File: config.mk
export PLATFORM = ihp-sg13g2
export DESIGN_NAME = nibble_serializer
export DESIGN_NICKNAME = d
export VERILOG_FILES = /design/src/rtl/nibble_serializer.sv
export SDC_FILE = /design/constraint.sdc
export NUM_CORES = 1
export LEC_CHECK = 0
export BUFFER_PORTS_ARGS = -buffer_cell sg13g2_buf_2
export CORE_MARGIN = 24
export CORE_UTILIZATION = 50
export DETAILED_ROUTE_END_ITERATION = 6
export PLACE_DENSITY = 0.73
export SLEW_MARGIN = 10
export SYNTH_ARGS = -nofsm -noshare
export SYNTH_HDL_FRONTEND = slang
export SYNTH_SLANG_ARGS = --single-unit
File: constraint.sdc
create_clock -name clk -period 0.9 [get_ports clk]
set_input_delay 0.09 -clock clk [delete_from_list [all_inputs] [get_ports clk]]
set_output_delay 0.09 -clock clk [all_outputs]
set_load 0.01 [all_outputs]
File: src/rtl/nibble_serializer.sv
// Framed LSB-first serial transmitter with a one-entry holding buffer.
// Each frame is a start bit, the data bits, an optional parity bit and a stop bit.
module nibble_serializer #(
  parameter int DATA_W     = 4,
  parameter int PARITY_EN  = 1,
  parameter int PARITY_ODD = 0,
  parameter int BIT_CYCLES = 1
) (
  input  logic              clk,
  input  logic              clrn,
  input  logic [DATA_W-1:0] din,
  input  logic              din_valid,
  output logic              din_ready,
  output logic              sout,
  output logic              busy,
  output logic              frame_done,
  output logic [2:0]        dbg_state
);

  typedef enum logic [2:0] {
    S_IDLE   = 3'd0,
    S_START  = 3'd1,
    S_DATA   = 3'd2,
    S_PARITY = 3'd3,
    S_STOP   = 3'd4
  } state_t;

  localparam int              BW          = (DATA_W > 1) ? $clog2(DATA_W) : 1;
  localparam logic [BW-1:0]   BIT_LAST    = BW'(DATA_W - 1);
  localparam logic [3:0]      CYC_LAST    = 4'(BIT_CYCLES - 1);
  localparam logic [3:0]      CYC_PRE     = 4'(BIT_CYCLES - 2);
  localparam logic            PAR_INIT    = (PARITY_ODD != 0);
  localparam logic            FD_ON_ENTRY = (BIT_CYCLES == 1);

  state_t              r_state;
  logic [DATA_W-1:0]   r_hold;
  logic                r_hold_full;
  logic [DATA_W-1:0]   r_shift;
  logic                r_par;
  logic [3:0]          r_cyc_cnt;
  logic [BW-1:0]       r_bit_cnt;
  logic                r_sout;
  logic                r_busy;
  logic                r_frame_done;

  logic                w_bit_end;
  logic                w_load;
  logic [DATA_W-1:0]   w_shift_nx;

  // Handshake: a word transfers on a rising edge with din_valid=1 and din_ready=1;
  // din_ready is the inverted hold_full flop and never depends on din_valid.
  assign din_ready  = ~r_hold_full;
  assign sout       = r_sout;
  assign busy       = r_busy;
  assign frame_done = r_frame_done;
  assign dbg_state  = r_state;

  assign w_bit_end  = (r_cyc_cnt == CYC_LAST);
  assign w_shift_nx = r_shift >> 1;
  // Hold drains into the shift register from IDLE, or at the end of a stop bit.
  assign w_load     = r_hold_full &
                      ((r_state == S_IDLE) || ((r_state == S_STOP) && w_bit_end));

  always_ff @(posedge clk) begin
    if (!clrn) begin
      r_hold      <= '0;
      r_hold_full <= 1'b0;
    end else if (w_load) begin
      r_hold_full <= 1'b0;
    end else if (din_valid && !r_hold_full) begin
      r_hold      <= din;
      r_hold_full <= 1'b1;
    end
  end

  always_ff @(posedge clk) begin
    if (!clrn) begin
      r_state      <= S_IDLE;
      r_shift      <= '0;
      r_par        <= 1'b0;
      r_cyc_cnt    <= '0;
      r_bit_cnt    <= '0;
      r_sout       <= 1'b1;
      r_busy       <= 1'b0;
      r_frame_done <= 1'b0;
    end else begin
      case (r_state)
        S_IDLE: begin
          r_sout       <= 1'b1;
          r_busy       <= 1'b0;
          r_frame_done <= 1'b0;
          if (w_load) begin
            r_state   <= S_START;
            r_shift   <= r_hold;
            r_par     <= (^r_hold) ^ PAR_INIT;
            r_cyc_cnt <= '0;
            r_bit_cnt <= '0;
            r_sout    <= 1'b0;
            r_busy    <= 1'b1;
          end
        end

        S_START: begin
          if (w_bit_end) begin
            r_state   <= S_DATA;
            r_cyc_cnt <= '0;
            r_sout    <= r_shift[0];
          end else begin
            r_cyc_cnt <= r_cyc_cnt + 4'd1;
          end
        end

        S_DATA: begin
          if (w_bit_end) begin
            r_cyc_cnt <= '0;
            r_shift   <= w_shift_nx;
            if (r_bit_cnt == BIT_LAST) begin
              r_bit_cnt <= '0;
              if (PARITY_EN != 0) begin
                r_state <= S_PARITY;
                r_sout  <= r_par;
              end else begin
                r_state      <= S_STOP;
                r_sout       <= 1'b1;
                r_frame_done <= FD_ON_ENTRY;
              end
            end else begin
              r_bit_cnt <= r_bit_cnt + 1'b1;
              r_sout    <= w_shift_nx[0];
            end
          end else begin
            r_cyc_cnt <= r_cyc_cnt + 4'd1;
          end
        end

        S_PARITY: begin
          if (w_bit_end) begin
            r_state      <= S_STOP;
            r_cyc_cnt    <= '0;
            r_sout       <= 1'b1;
            r_frame_done <= FD_ON_ENTRY;
          end else begin
            r_cyc_cnt <= r_cyc_cnt + 4'd1;
          end
        end

        S_STOP: begin
          if (w_bit_end) begin
            r_cyc_cnt    <= '0;
            r_frame_done <= 1'b0;
            if (w_load) begin
              // Next word is already waiting: start bit follows with no idle gap.
              r_state   <= S_START;
              r_shift   <= r_hold;
              r_par     <= (^r_hold) ^ PAR_INIT;
              r_bit_cnt <= '0;
              r_sout    <= 1'b0;
            end else begin
              r_state <= S_IDLE;
              r_sout  <= 1'b1;
              r_busy  <= 1'b0;
            end
          end else begin
            r_cyc_cnt    <= r_cyc_cnt + 4'd1;
            r_frame_done <= (r_cyc_cnt == CYC_PRE);
          end
        end

        default: begin
          r_state      <= S_IDLE;
          r_sout       <= 1'b1;
          r_busy       <= 1'b0;
          r_frame_done <= 1'b0;
        end
      endcase
    end
  end

endmodule

==> results by stage, run 1 <==
Run status:
- The run finished, with violations left.
- The final reports fail on negative setup slack.

Finish:
- The filler cells instantiated in the layout total 237.
- The commonest non-fill, non-tap cell in the layout is sg13g2_buf_1.
- The area growth from synthesis to layout is 29.47%.
- The multi-input combinational cell area is 1274 um^2.
- The final net count is 239.
- The library cells used most frequently in the layout, excluding fill and tap cells, are sg13g2_buf_1 (33), sg13g2_buf_2 (28), sg13g2_tiehi (22).
- The sequential cell area is 1087 um^2.
- The number of antenna diodes in the final layout is 0.
- The post-route netlist has 25.75% of its cells at a drive strength greater than 1.

Global routing:
- Global routing used 5.017% of the available tracks across all layers.
- Entering global routing, the biggest net connects 9 pins.
- The number of global-route vias before repair is 1,297.
- The total overflow reported by the global router is 0.
- The initial antenna violation count is 0.
- The first-pass GRT wire length is 7783 um.

Routing:
- The post-detailed-route via-to-cell ratio is 5.773.
- The detail route stage leaves a number of antenna-violating nets equal to 0.
- Summed over all layers, the routed wires come to 4944 um.
- The count of routing violations after the opening detailed-route iteration is 69.
- After detailed routing, the average wire length per cell comes to 21.22 um.
- The final route contains 1,345 vias.
- For this run, design rule violations remaining after detail routing come to 0.
- The number of detailed-routing iterations run before antenna repair is 4.

Setup path:
- For the worst setup path, the data arrival time is 1130 ps.
- STA classifies the critical path startpoint as a flop.
- The worst setup path is captured at a flop.
- By startpoint and endpoint, the worst setup path is classified as flop to flop.
- Of all nets on the critical path, the largest fanout is 8.
- The worst register-to-register path has a setup slack of -140 ps.
- At the worst endpoint, the required time is 990 ps.

CTS:
- The deepest level of the CTS H-tree is 2.
- The later pin in the worst-skew pair is clocked with a latency of 200 ps.
- The buffer levels on the longest clock path is 2.
- The clock tree from TritonCTS is done.
- The cell at the root of the clock tree is sg13g2_buf_2.
- The count of hold-fix buffers inserted at cts is 0.
- TritonCTS created 5 clock buffers.
- The clock sink total is 22.
- The clock transition at the registers of the reported paths is 70 ps.

Placement:
- The final weighted congestion in routability-driven placement is 0.4778.
- Before CTS, the worst setup slack after placement is -120.2 ps.
- The half-perimeter wire length of the detailed placement result is 3744 um.
- Input and output buffers added on the ports amount to 13.

Synth:
- By area, the combinational part of the netlist is dominated by simple AND/OR/NAND/NOR gates.
- The synthesized instance count is 155.
- The synthesized netlist contains 32 unique library cells.
- The area fraction in and, or, nand and nor cells after synthesis is 27.80%.
- The cell type with the largest total area after synthesis is sg13g2_dfrbpq_1.
- Summing every instance area after synthesis gives 2382 um^2.
- The synthesis-stage register bit count is 22.
- The multiplexer area fraction after synthesis is 3.047%.
- Summing the areas of all compound-gate instances in the mapped netlist gives 16.67% of the synthesized area.
- Of the post-synthesis cell area, the dominant cell type holds 45.24%.
- Each instance of the synthesized netlist takes up on average 15.37 um^2.
- The dominant register cell in the synthesized netlist is sg13g2_dfrbpq_1.
- The number of synthesis warnings is 1.
- Ranked by total cell area, the synthesized netlist is headed by sg13g2_dfrbpq_1 (45%), sg13g2_a21oi_1 (6.9%), sg13g2_nor2_1 (5.8%).
- Sequential cells were found to cover 45.24% of the synthesized design area.
- The parity-gate share of the synthesized area counting xor and xnor cells is 2.437%.

Timing:
- After layout, the worst setup slack is -136.6 ps.
- Derived from the worst setup path, the maximum achievable clock frequency is 964.7 MHz.
- Measured against its own limit, the worst slew margin works out to 92.42%.
- The final number of max-transition violations came to 0.
- The actual slew at the worst max-slew pin is 190.0 ps.
- The final number of setup-violating endpoints is 16.
- After layout, the worst path uses 115.2% of the clock period.
- The count of endpoints failing hold in the final timing report is 0.
- The smallest clock period supported by the final layout is computed as 1037 ps.
- The max-fanout violation count came to 0.
- The setup TNS is -1270 ps.
- Setup repair after global routing could not meet its margin everywhere.
- The clock skew after layout is 9.897 ps.

Die:
- The initialized floorplan defines 17 standard-cell rows.
- In this run the count of I/O pins placed on the die edge is 14.
- The overall die width is 117.0 um.
- The core region is 4411 um^2.
- The overall die height is 117.0 um.
- Tap insertion was completed with 0 tapcells.
- The starting utilization of the core area is 54.01%.
- The die area is 13,690 um^2.

Worst hold path:
- The class of the tightest hold or removal check is input port to flop.

Power and ir drop:
- Summed over all nets, the switching power comes to 0.0004556 W.
- Of the total power, registers draw 66.8%.
- The cell-internal power is 0.001683 W.
- Across the VDD grid, the largest voltage drop is 9.351 mV.
- In this run the static leakage power is 94.70 nW.
- Of the total power, combinational logic draws 16.9%.
- The clock power share is 16.2%.
- In this run switching power makes up 21.30% of total power.
- The power density over cell area is 693.4 nW/um^2.

Flow run:
- Across the run, the number of max-cap violations was 0.
[cells in the mapped netlist (all sizes together) (2+ instances only)]
master,instances
a22oi,4
a21oi,18
and2,6
nor2,20
nand4,3
nor3,10
xnor2,3
nor4,3
nand2b,4
dfrbpq,22
nand2,13
nor2b,3
nand3b,2
inv,4
buf,8
a21o,6
or2,2
nand3,4
mux2,4
o21ai,11
[routing by layer]
metal,GRT usage [%],vias to the layer above,wire [um]
Metal4,0.3723,0,318
Metal1,-,690,-
Metal5,0,-,0
Metal2,13.27,597,2658
Metal3,7.200,58,1966
[worst max-delay path, stage by stage (launching register included)]
cell             delay [ps]
sg13g2_dfrbpq_2         200
sg13g2_or4_1            250
sg13g2_buf_4            120
sg13g2_nor2_1            70
sg13g2_a22oi_1           70
sg13g2_o21ai_1          110
sg13g2_and2_1           110
[logic make-up after synthesis]
family                    Yosys count
and+or+nand+nor                    72
other                               1
xor gates and xnor gates            4
AOI/OAI and AO/OA                  40
buffers and inverters              12
DFF                                22
muxes                               4
[worst paths after layout]
check,startpoint,endpoint,cells past startpoint
max,r_cyc_cnt[2]$_SDFFE_PN0P_,dbg_state[0]$_SDFFE_PN0P_,6
min,din[1],r_hold[1]$_SDFFE_PN0P_,3
max reg2reg,r_cyc_cnt[2]$_SDFFE_PN0P_,dbg_state[0]$_SDFFE_PN0P_,6
min reg2reg,busy$_SDFFE_PN0P_,busy$_SDFFE_PN0P_,2
[flip-flops by register name, summed over array words and instances, names as in the netlist]
name,cells
frame_done,1
dbg_state,3
busy,1
sout,1
r_par,1
r_hold_full,1
r_hold,4
r_bit_cnt,2
r_shift,4
r_cyc_cnt,4
[metrics by stage]
step,hold WS [ps],instance area [um^2],cells,utilization (%),total power (W)
3_5_place_dp,265.5,2856,218,64.75,0.001768
6_report,57.26,3084,233,69.93,0.002139
2_1_floorplan,176.5,2547,176,-,0.001659
4_1_cts,55.17,3025,231,68.57,0.002131
5_1_grt,46.82,3084,233,69.93,0.002221
3_3_place_gp,260.9,2856,218,64.75,0.001755
[power groups by stage]
stage                     combinational [W]  clock (W)  sequential, W
after floorplan                    0.000218          0        0.00144
after global placement             0.000305          0        0.00145
after detailed placement           0.000315          0        0.00145
after CTS                          0.000347   0.000356        0.00143
after global routing               0.000400   0.000390        0.00143
final                              0.000362   0.000347        0.00143
[timing repair]
action | CTS | global route
pin swaps | 10 | 8
setup endpoints to repair | 18 | 19
setup buffers | 5 | 2
resized for setup | 16 | 10
[area by class of cell]
class | count | area share [%]
Clock buffer | 6 | 1.706
Clock inverter | 2 | 0.3529
Inverter | 4 | 0.7059
Multi-Input combinational cell | 120 | 41.29
Sequential cell | 22 | 35.24
Tie cell | 22 | 5.176
Timing Repair Buffer | 57 | 15.53
Power figures use the tool's default switching activity.
==> run 2: changes to the inputs <==
==> constraint.sdc (replaced) <==
create_clock -name clk -period 0.9 [get_ports clk]
set_input_delay 0 -clock clk [delete_from_list [all_inputs] [get_ports clk]]
set_output_delay 0 -clock clk [all_outputs]
set_load 0.05 [all_outputs]
==> results by stage, run 2 (synthesis gave the netlist of run 1 again) <==
Finish:
- The final layout contains 243 nets.
- Leaving out fill and tap cells, the most frequent cells in the layout are sg13g2_buf_2 (28), sg13g2_buf_1 (24), sg13g2_tiehi (22).
- The area growth from synthesis to final layout is 38.77%.
- The largest registers in the layout are r_cyc_cnt x4, r_hold x4, r_shift x4.
- The post-route netlist has 30.51% of its cells at a drive strength greater than 1.
- The commonest non-fill, non-tap cell in the layout is sg13g2_buf_2.
- At the end of the flow the core is filled with cells to 74.95%.
- The number of antenna cells inserted is 0.
- The final cell area excluding filler cells is 3306 um^2.

Flow run:
- The tool flagged a number of max-cap violations equal to 0.

Timing:
- The count of endpoints failing hold in the final timing report is 0.
- The maximum clock frequency is 934.7 MHz.
- The worst slew margin relative to its limit is 91.78%.
- Clock skew on the completed layout was measured at 5.781 ps.
- The max-fanout violation count is 0.
- Setup repair after global routing could not meet its margin everywhere.
- Setup violations remaining at the end of the flow were counted as 18.
- The post-route minimum period is 1070 ps.
- The actual slew at the worst max-slew pin is 206.1 ps.
- The worst path uses 118.9% of the clock period.
- Once routing completed, OpenROAD measured the worst setup slack at -169.9 ps.
- The final number of max-transition violations came to 0.

Global routing:
- The first-pass GRT wire length is 7696 um.
- The initial antenna violation count is 0.
- Entering global routing, the biggest net connects 9 pins.
- The number of global-route vias before repair came to 1,310.
- The total overflow reported by the global router is 0.
- Global routing used 4.884% of the available tracks across all layers.

Routing:
- After detailed routing, the average wire length per cell comes to 21.07 um.
- The count of routing violations after the opening detailed-route iteration is 119.
- The detailed-route via count is 1,361.
- The number of remaining DRC errors is 0.
- In the routed layout, each cell is associated on average with a via count of 5.767.
- The antenna violation net count after detailed routing is 0.
- The total wirelength of the detailed-routed design is 4973 um.
- The pre-antenna-repair detailed-routing pass consisted of 4 iterations.

CTS:
- The cell at the root of the clock tree is sg13g2_buf_2.
- TritonCTS built the clock tree.
- The clock sink total is 22.
- The clock latency on the worst-skew pair is 200 ps.
- Clock-pin slew was measured on the worst setup and hold paths at 70 ps.
- The number of clock buffers added by TritonCTS is 5.
- The H-tree was split into 2 levels.
- The buffer levels on the longest clock path is 2.

Run status:
- The checks that failed: negative setup slack.
- The flow ran to the end, but the final reports show violations.

Setup path:
- The worst setup path is captured at a flop.
- Data on the critical path is required at its endpoint by 990 ps.
- The endpoint of the most critical register-to-register path is dbg_state[0]$_SDFFE_PN0P_.
- The worst register-to-register path has a setup slack of -170 ps.
- The nature of the critical path startpoint is a flop.
- The path depth of the worst reg2reg path is 6.
- The worst flop-to-flop path startpoint is r_cyc_cnt[0]$_SDFFE_PN0P_.
- The largest fanout on the critical path is 8.
- Data arrives at the worst endpoint at 1160 ps.
- The critical path class is flop to flop.

Worst hold path:
- The class of the tightest hold or removal check is input port to flop.
- Along the worst hold path, the cell count comes to 3.
- In this run the most critical hold path is launched from din_valid.
- The path with the worst hold slack has its endpoint at r_hold_full$_SDFFE_PP0P_.

Placement:
- After detailed placement, the total cell area comes to 2832 um^2.
- Buffers placed on the I/O ports in this run total 13.
- At the end of routability-driven placement, the weighted congestion stood at 0.4675.
- The half-perimeter wire length of the detailed placement result is 3596 um.

Power and ir drop:
- In this run the static leakage power is 92.32 nW.
- The worst supply voltage drop on vdd is 6.504 mV.
- The power density over cell area is 660.2 nW/um^2.

Die:
- In this run the standard cell core region covers 4411 um^2.
- The die area is 13,690 um^2.
- The die is 117.0 um wide.
- The number of core rows is 17.
- During tapcell insertion the tool placed 0 well taps.
- The count of boundary I/O pins is 14.
- The overall die height is 117.0 um.
- Once the floorplan was initialized, standard cells occupied 54.01% of the core.
==> run 2: changes by cell type in the layout (fill, tap and decap cells not counted), moves of 2 or more <==
cell | before | now
sg13g2_buf_1 | 33 | 24
sg13g2_nand2_1 | 10 | 8
sg13g2_buf_8 | 1 | 6
sg13g2_dlygate4sd3_1 | 0 | 5
sg13g2_nor2_1 | 13 | 11
sg13g2_nand2_2 | 3 | 5
sg13g2_nor2_2 | 7 | 9
==> run 2: how the worst max path moves through the flow <==
stage | startpoint | endpoint
finish | r_cyc_cnt[0]$_SDFFE_PN0P_ | dbg_state[0]$_SDFFE_PN0P_
global route | r_cyc_cnt[0]$_SDFFE_PN0P_ | sout$_SDFFE_PN1P_
CTS | r_cyc_cnt[3]$_SDFFE_PN0P_ | r_shift[2]$_SDFFE_PN0P_
detailed placement | r_cyc_cnt[2]$_SDFFE_PN0P_ | dbg_state[0]$_SDFFE_PN0P_
global placement | r_cyc_cnt[2]$_SDFFE_PN0P_ | r_shift[2]$_SDFFE_PN0P_
floorplan | dbg_state[2]$_SDFFE_PN0P_ | r_shift[1]$_SDFFE_PN0P_
==> run 2: layout make-up <==
class / instances / area (um^2)
multi-input cells: 120 / 1301
clock buffers: 5 / 45.36
inverters: 4 / 21.77
repair buffers: 61 / 680.4
flip-flops and latches: 22 / 1087
clock inverters: 2 / 10.89
tie cells: 22 / 159.7
fillers: 198 / 1105
==> run 2: critical path, cell delays in order, from the launching register on <==
cell and delay (ps):
sg13g2_dfrbpq_2 210, sg13g2_or4_1 260, sg13g2_buf_8 110, sg13g2_nor2_2 40, sg13g2_a22oi_1 60, sg13g2_o21ai_1 140
sg13g2_and2_1 120
==> run 2: power breakdown <==
part,internal (W),total (W),switching (W)
clock network,0.000118,0.000333,0.000215
logic,0.000185,0.000423,0.000238
registers,0.00139,0.00143,0.0000343
total,0.00169,0.00218,0.000488
==> run 2: per-stage QoR <==
step                      hold WS [ps]  total power [W]  std cells  setup TNS (ps)  worst slack [ps]
final                            67.14         0.002183        236           -1711            -169.9
after global routing             60.11         0.002278        236           -2585            -230.1
after CTS                        39.05         0.002137        225           -1145            -117.1
after detailed placement         171.8         0.001795        210          -906.6            -109.5
after global placement           167.9         0.001782        210          -520.1            -67.64
after floorplan                  86.53         0.001694        176          -767.2            -99.41
==> run 2: routing by layer <==
metal   track usage, %  vias up  routed length [um]
Metal5               0        -                   0
Metal4               0        0                 254
Metal3           7.226       67                2014
Metal2           12.99      596                2704
Metal1               -      698                   -
==> run 2: repair_timing <==
action                                 4_1_cts  5_1_grt
endpoints found under the hold margin        9        0
gates cloned                                 0        0
setup buffers                                5       12
hold buffers                                 5        0
resized for setup                           10       34
pin swaps                                    9       19
setup endpoints to repair                   17       19
==> run 3: changes to the inputs <==
--- a/config.mk
+++ b/config.mk
@@ -5,11 +5,13 @@
 export SDC_FILE = /design/constraint.sdc
 export NUM_CORES = 1
 export LEC_CHECK = 0
+export ABC_CLOCK_PERIOD_IN_PS = 900
 export BUFFER_PORTS_ARGS = -buffer_cell sg13g2_buf_2
 export CORE_MARGIN = 24
 export CORE_UTILIZATION = 50
 export DETAILED_ROUTE_END_ITERATION = 6
 export PLACE_DENSITY = 0.73
+export SETUP_SLACK_MARGIN = 0.15
 export SLEW_MARGIN = 10
 export SYNTH_ARGS = -nofsm -noshare
 export SYNTH_HDL_FRONTEND = slang
==> results by stage, run 3 (synthesis gave the netlist of run 1 again) <==
Timing:
- The post-route minimum period is 1023 ps.
- The count of endpoints failing hold in the final timing report was 0.
- Across all setup checks in the final design, the least slack found is -123.4 ps.
- The worst path uses 113.7% of the clock period.
- The final number of max-transition violations is 0.
- Adding up every negative setup slack in the final design gives -1104 ps.
- The max-fanout violation count came to 0.
- Setup violations remaining at the end of the flow were counted as 15.
- Setup repair after global routing could not meet its margin everywhere.
- The worst slew margin relative to its limit is 92.31%.
- The maximum clock frequency is 977.1 MHz.
- The actual slew at the worst max-slew pin is 192.7 ps.
- Across the routed clock network, the largest skew measured is 9.456 ps.

Finish:
- The number of antenna cells inserted is 0.
- The layout filler cell count is 212.
- The finished layout holds 236 standard cells, fillers aside.
- From synthesis to final layout, the design area changed by 36.48%.
- The largest registers in the layout are r_cyc_cnt x4, r_hold x4, r_shift x4.
- Leaving out fill and tap cells, the most frequent cells in the layout are sg13g2_buf_2 (28), sg13g2_buf_1 (24), sg13g2_tiehi (22).
- The commonest non-fill, non-tap cell in the layout is sg13g2_buf_2.
- The share of post-route cells with drive strength above 1 is 30.08%.
- The final net count is 242.

Placement:
- The congestion estimate from routability-driven global placement came to 0.4709.
- The half-perimeter wire length of the detailed placement result is 3433 um.
- The total instance count after detailed placement is 210.
- During placement, the flow inserted port buffers numbering 13.

Routing:
- In the routed design, unresolved DRC markers number 0.
- The antenna violation net count after detailed routing is 0.
- The wire length on Metal4 is 240 um.
- Summed over all nets, wire length on Metal3 after detailed routing comes to 2012 um.
- The detailed-route via count is 1,338.
- After detailed routing, the average wire length per cell comes to 20.97 um.
- The post-detailed-route via-to-cell ratio is 5.669.
- The count of routing violations after the opening detailed-route iteration is 75.
- The number of detailed-routing iterations run before antenna repair is 4.
- The total wirelength of the detailed-routed design is 4949 um.
- The detailed router put a total of 2696 um of wire on Metal2.

Setup path:
- The slowest cell on the critical path is sg13g2_or4_1.
- The signal on the critical path passes through or4_1 > a21o_1 > a21o_2 > a22oi_1 > nor2_1.
- The largest fanout on the critical path is 5.
- The worst setup path is of the flop to flop kind.
- The kind of cell adding the most delay to the critical path is compound AO/OA/AOI/OAI gates.
- The register-to-register setup slack is -120 ps.
- Data on the critical path arrives at its endpoint at 1130 ps.
- On the worst path, the slowest cell contributes a delay of 230 ps.
- The nature of the critical path startpoint is a flop.
- The sort of element at the end of the critical path is a flop.
- The buffer and inverter count on the worst path is 0.
- The required time at the worst-slack endpoint is 1000 ps.

Power and ir drop:
- The cell-internal power is 0.001714 W.
- The clock power share is 15.8%.
- The power density over cell area is 676.9 nW/um^2.
- The worst supply voltage drop on vdd is 6.195 mV.
- For this design the total switching power over the nets is 0.0004873 W.
- Combinational logic burns 19.4% of the power.
- The share of power burned in registers is 64.8%.
- Of the total power, the share spent switching nets is 22.14%.
- Summed over all cells, the static leakage comes to 90.49 nW.

Global routing:
- Global routing finished with a remaining overflow of 0.
- The initial antenna violation count is 0.
- The number of global-route vias before repair is 1,375.
- The first global-routing pass estimated 8157 um of wire.
- Across every metal layer, demand over resource in global routing totals 5.252%.
- The largest net degree at the start of global routing is 9.

CTS:
- For the worst-skew pair, the clock arrives at the later sink with an insertion delay of 210 ps.
- TritonCTS built the clock tree.
- The clock transition at the registers of the reported paths is 70 ps.
- The deepest level of the CTS H-tree is 2.
- The clock net in this run drives a total of 22 sinks.
- The buffer levels on the longest clock path is 2.
- Clock tree synthesis inserted a total of 5 buffers.
- The root buffer cell chosen for the clock tree is sg13g2_buf_2.

Die:
- 14 I/O pins were placed.
- The floorplan step defined a die boundary enclosing 13,690 um^2.
- The overall die height is 117.0 um.
- The floorplan has 17 rows.
- The number of tap cells added at floorplan is 0.
- The core outline area is 4411 um^2.
- The die is 117.0 um wide.
- The starting utilization of the core area is 54.01%.

Run status:
- The checks that failed: negative setup slack.
- The run finished, with violations left.

Flow run:
- The number of max-cap violations is 0.

Worst hold path:
- The class of the tightest hold or removal check is input port to flop.
## run 3: changes by cell type in the layout (fill, tap and decap cells not counted), sizes merged
cell | previous run | this run
buf | 61 | 60
dlygate4sd3 | 5 | 6
## run 3: what timing repair did
action | in CTS | in global routing
setup buffers | 10 | 2
endpoints found under the setup margin | 24 | 24
hold buffers | 6 | 0
hold endpoints to repair | 8 | 0
gates resized for setup | 26 | 11
cloned | 0 | 0
pin swaps | 12 | 12
## run 3: tightest hold or removal path: cells and delay by family
kind	cells	cell delay, ps
buffers and inverters	2	170
AO/OA/AOI/OAI	1	90
## run 3: final timing paths
path | start | to | depth (start not counted)
min | din_valid | r_hold_full$_SDFFE_PP0P_ | 3
max reg2reg | r_cyc_cnt[2]$_SDFFE_PN0P_ | r_shift[3]$_SDFFE_PN0P_ | 5
max | r_cyc_cnt[2]$_SDFFE_PN0P_ | r_shift[3]$_SDFFE_PN0P_ | 5
min reg2reg | busy$_SDFFE_PN0P_ | busy$_SDFFE_PN0P_ | 2
## run 3: layer usage
metal / track usage [%] / share of wire (%) / up-vias
Metal4: 0.1015 / 4.8 / 0
Metal1: - / - / 699
Metal3: 7.744 / 41 / 52
Metal2: 13.91 / 54 / 587
Metal5: 0 / 0 / -
## run 3: cell type report
class	instances	area (um^2)	share of cell area (%)
multi-input combinational	120	1288	39.62
sequential	22	1090	33.54
timing repair buffer	60	626.0	19.25
tie	22	159.7	4.911
clock buffer	6	52.62	1.618
inverter	4	23.59	0.7254
clock inverter	2	10.89	0.3348
## run 3: through the flow
stage	worst slack [ps]	hold slack, ps	utilization, %	area (um^2)	total power (W)
after CTS	-102.4	56.35	72.44	3195	0.002188
after global routing	-180.7	65.02	73.71	3251	0.002295
after global placement	-72.63	170.5	64.54	2847	0.001780
after detailed placement	-101.0	173.0	64.54	2847	0.001790
after floorplan	-99.33	86.53	-	2580	0.001696
final	-123.4	70.47	73.71	3251	0.002201
## run 3: power groups by stage
stage / clock (W) / combinational [W] / sequential [W]
after floorplan: 0 / 0.000228 / 0.00147
after global placement: 0 / 0.000331 / 0.00145
after detailed placement: 0 / 0.000338 / 0.00145
after CTS: 0.000358 / 0.000403 / 0.00143
after global routing: 0.000399 / 0.000468 / 0.00143
final: 0.000348 / 0.000426 / 0.00143
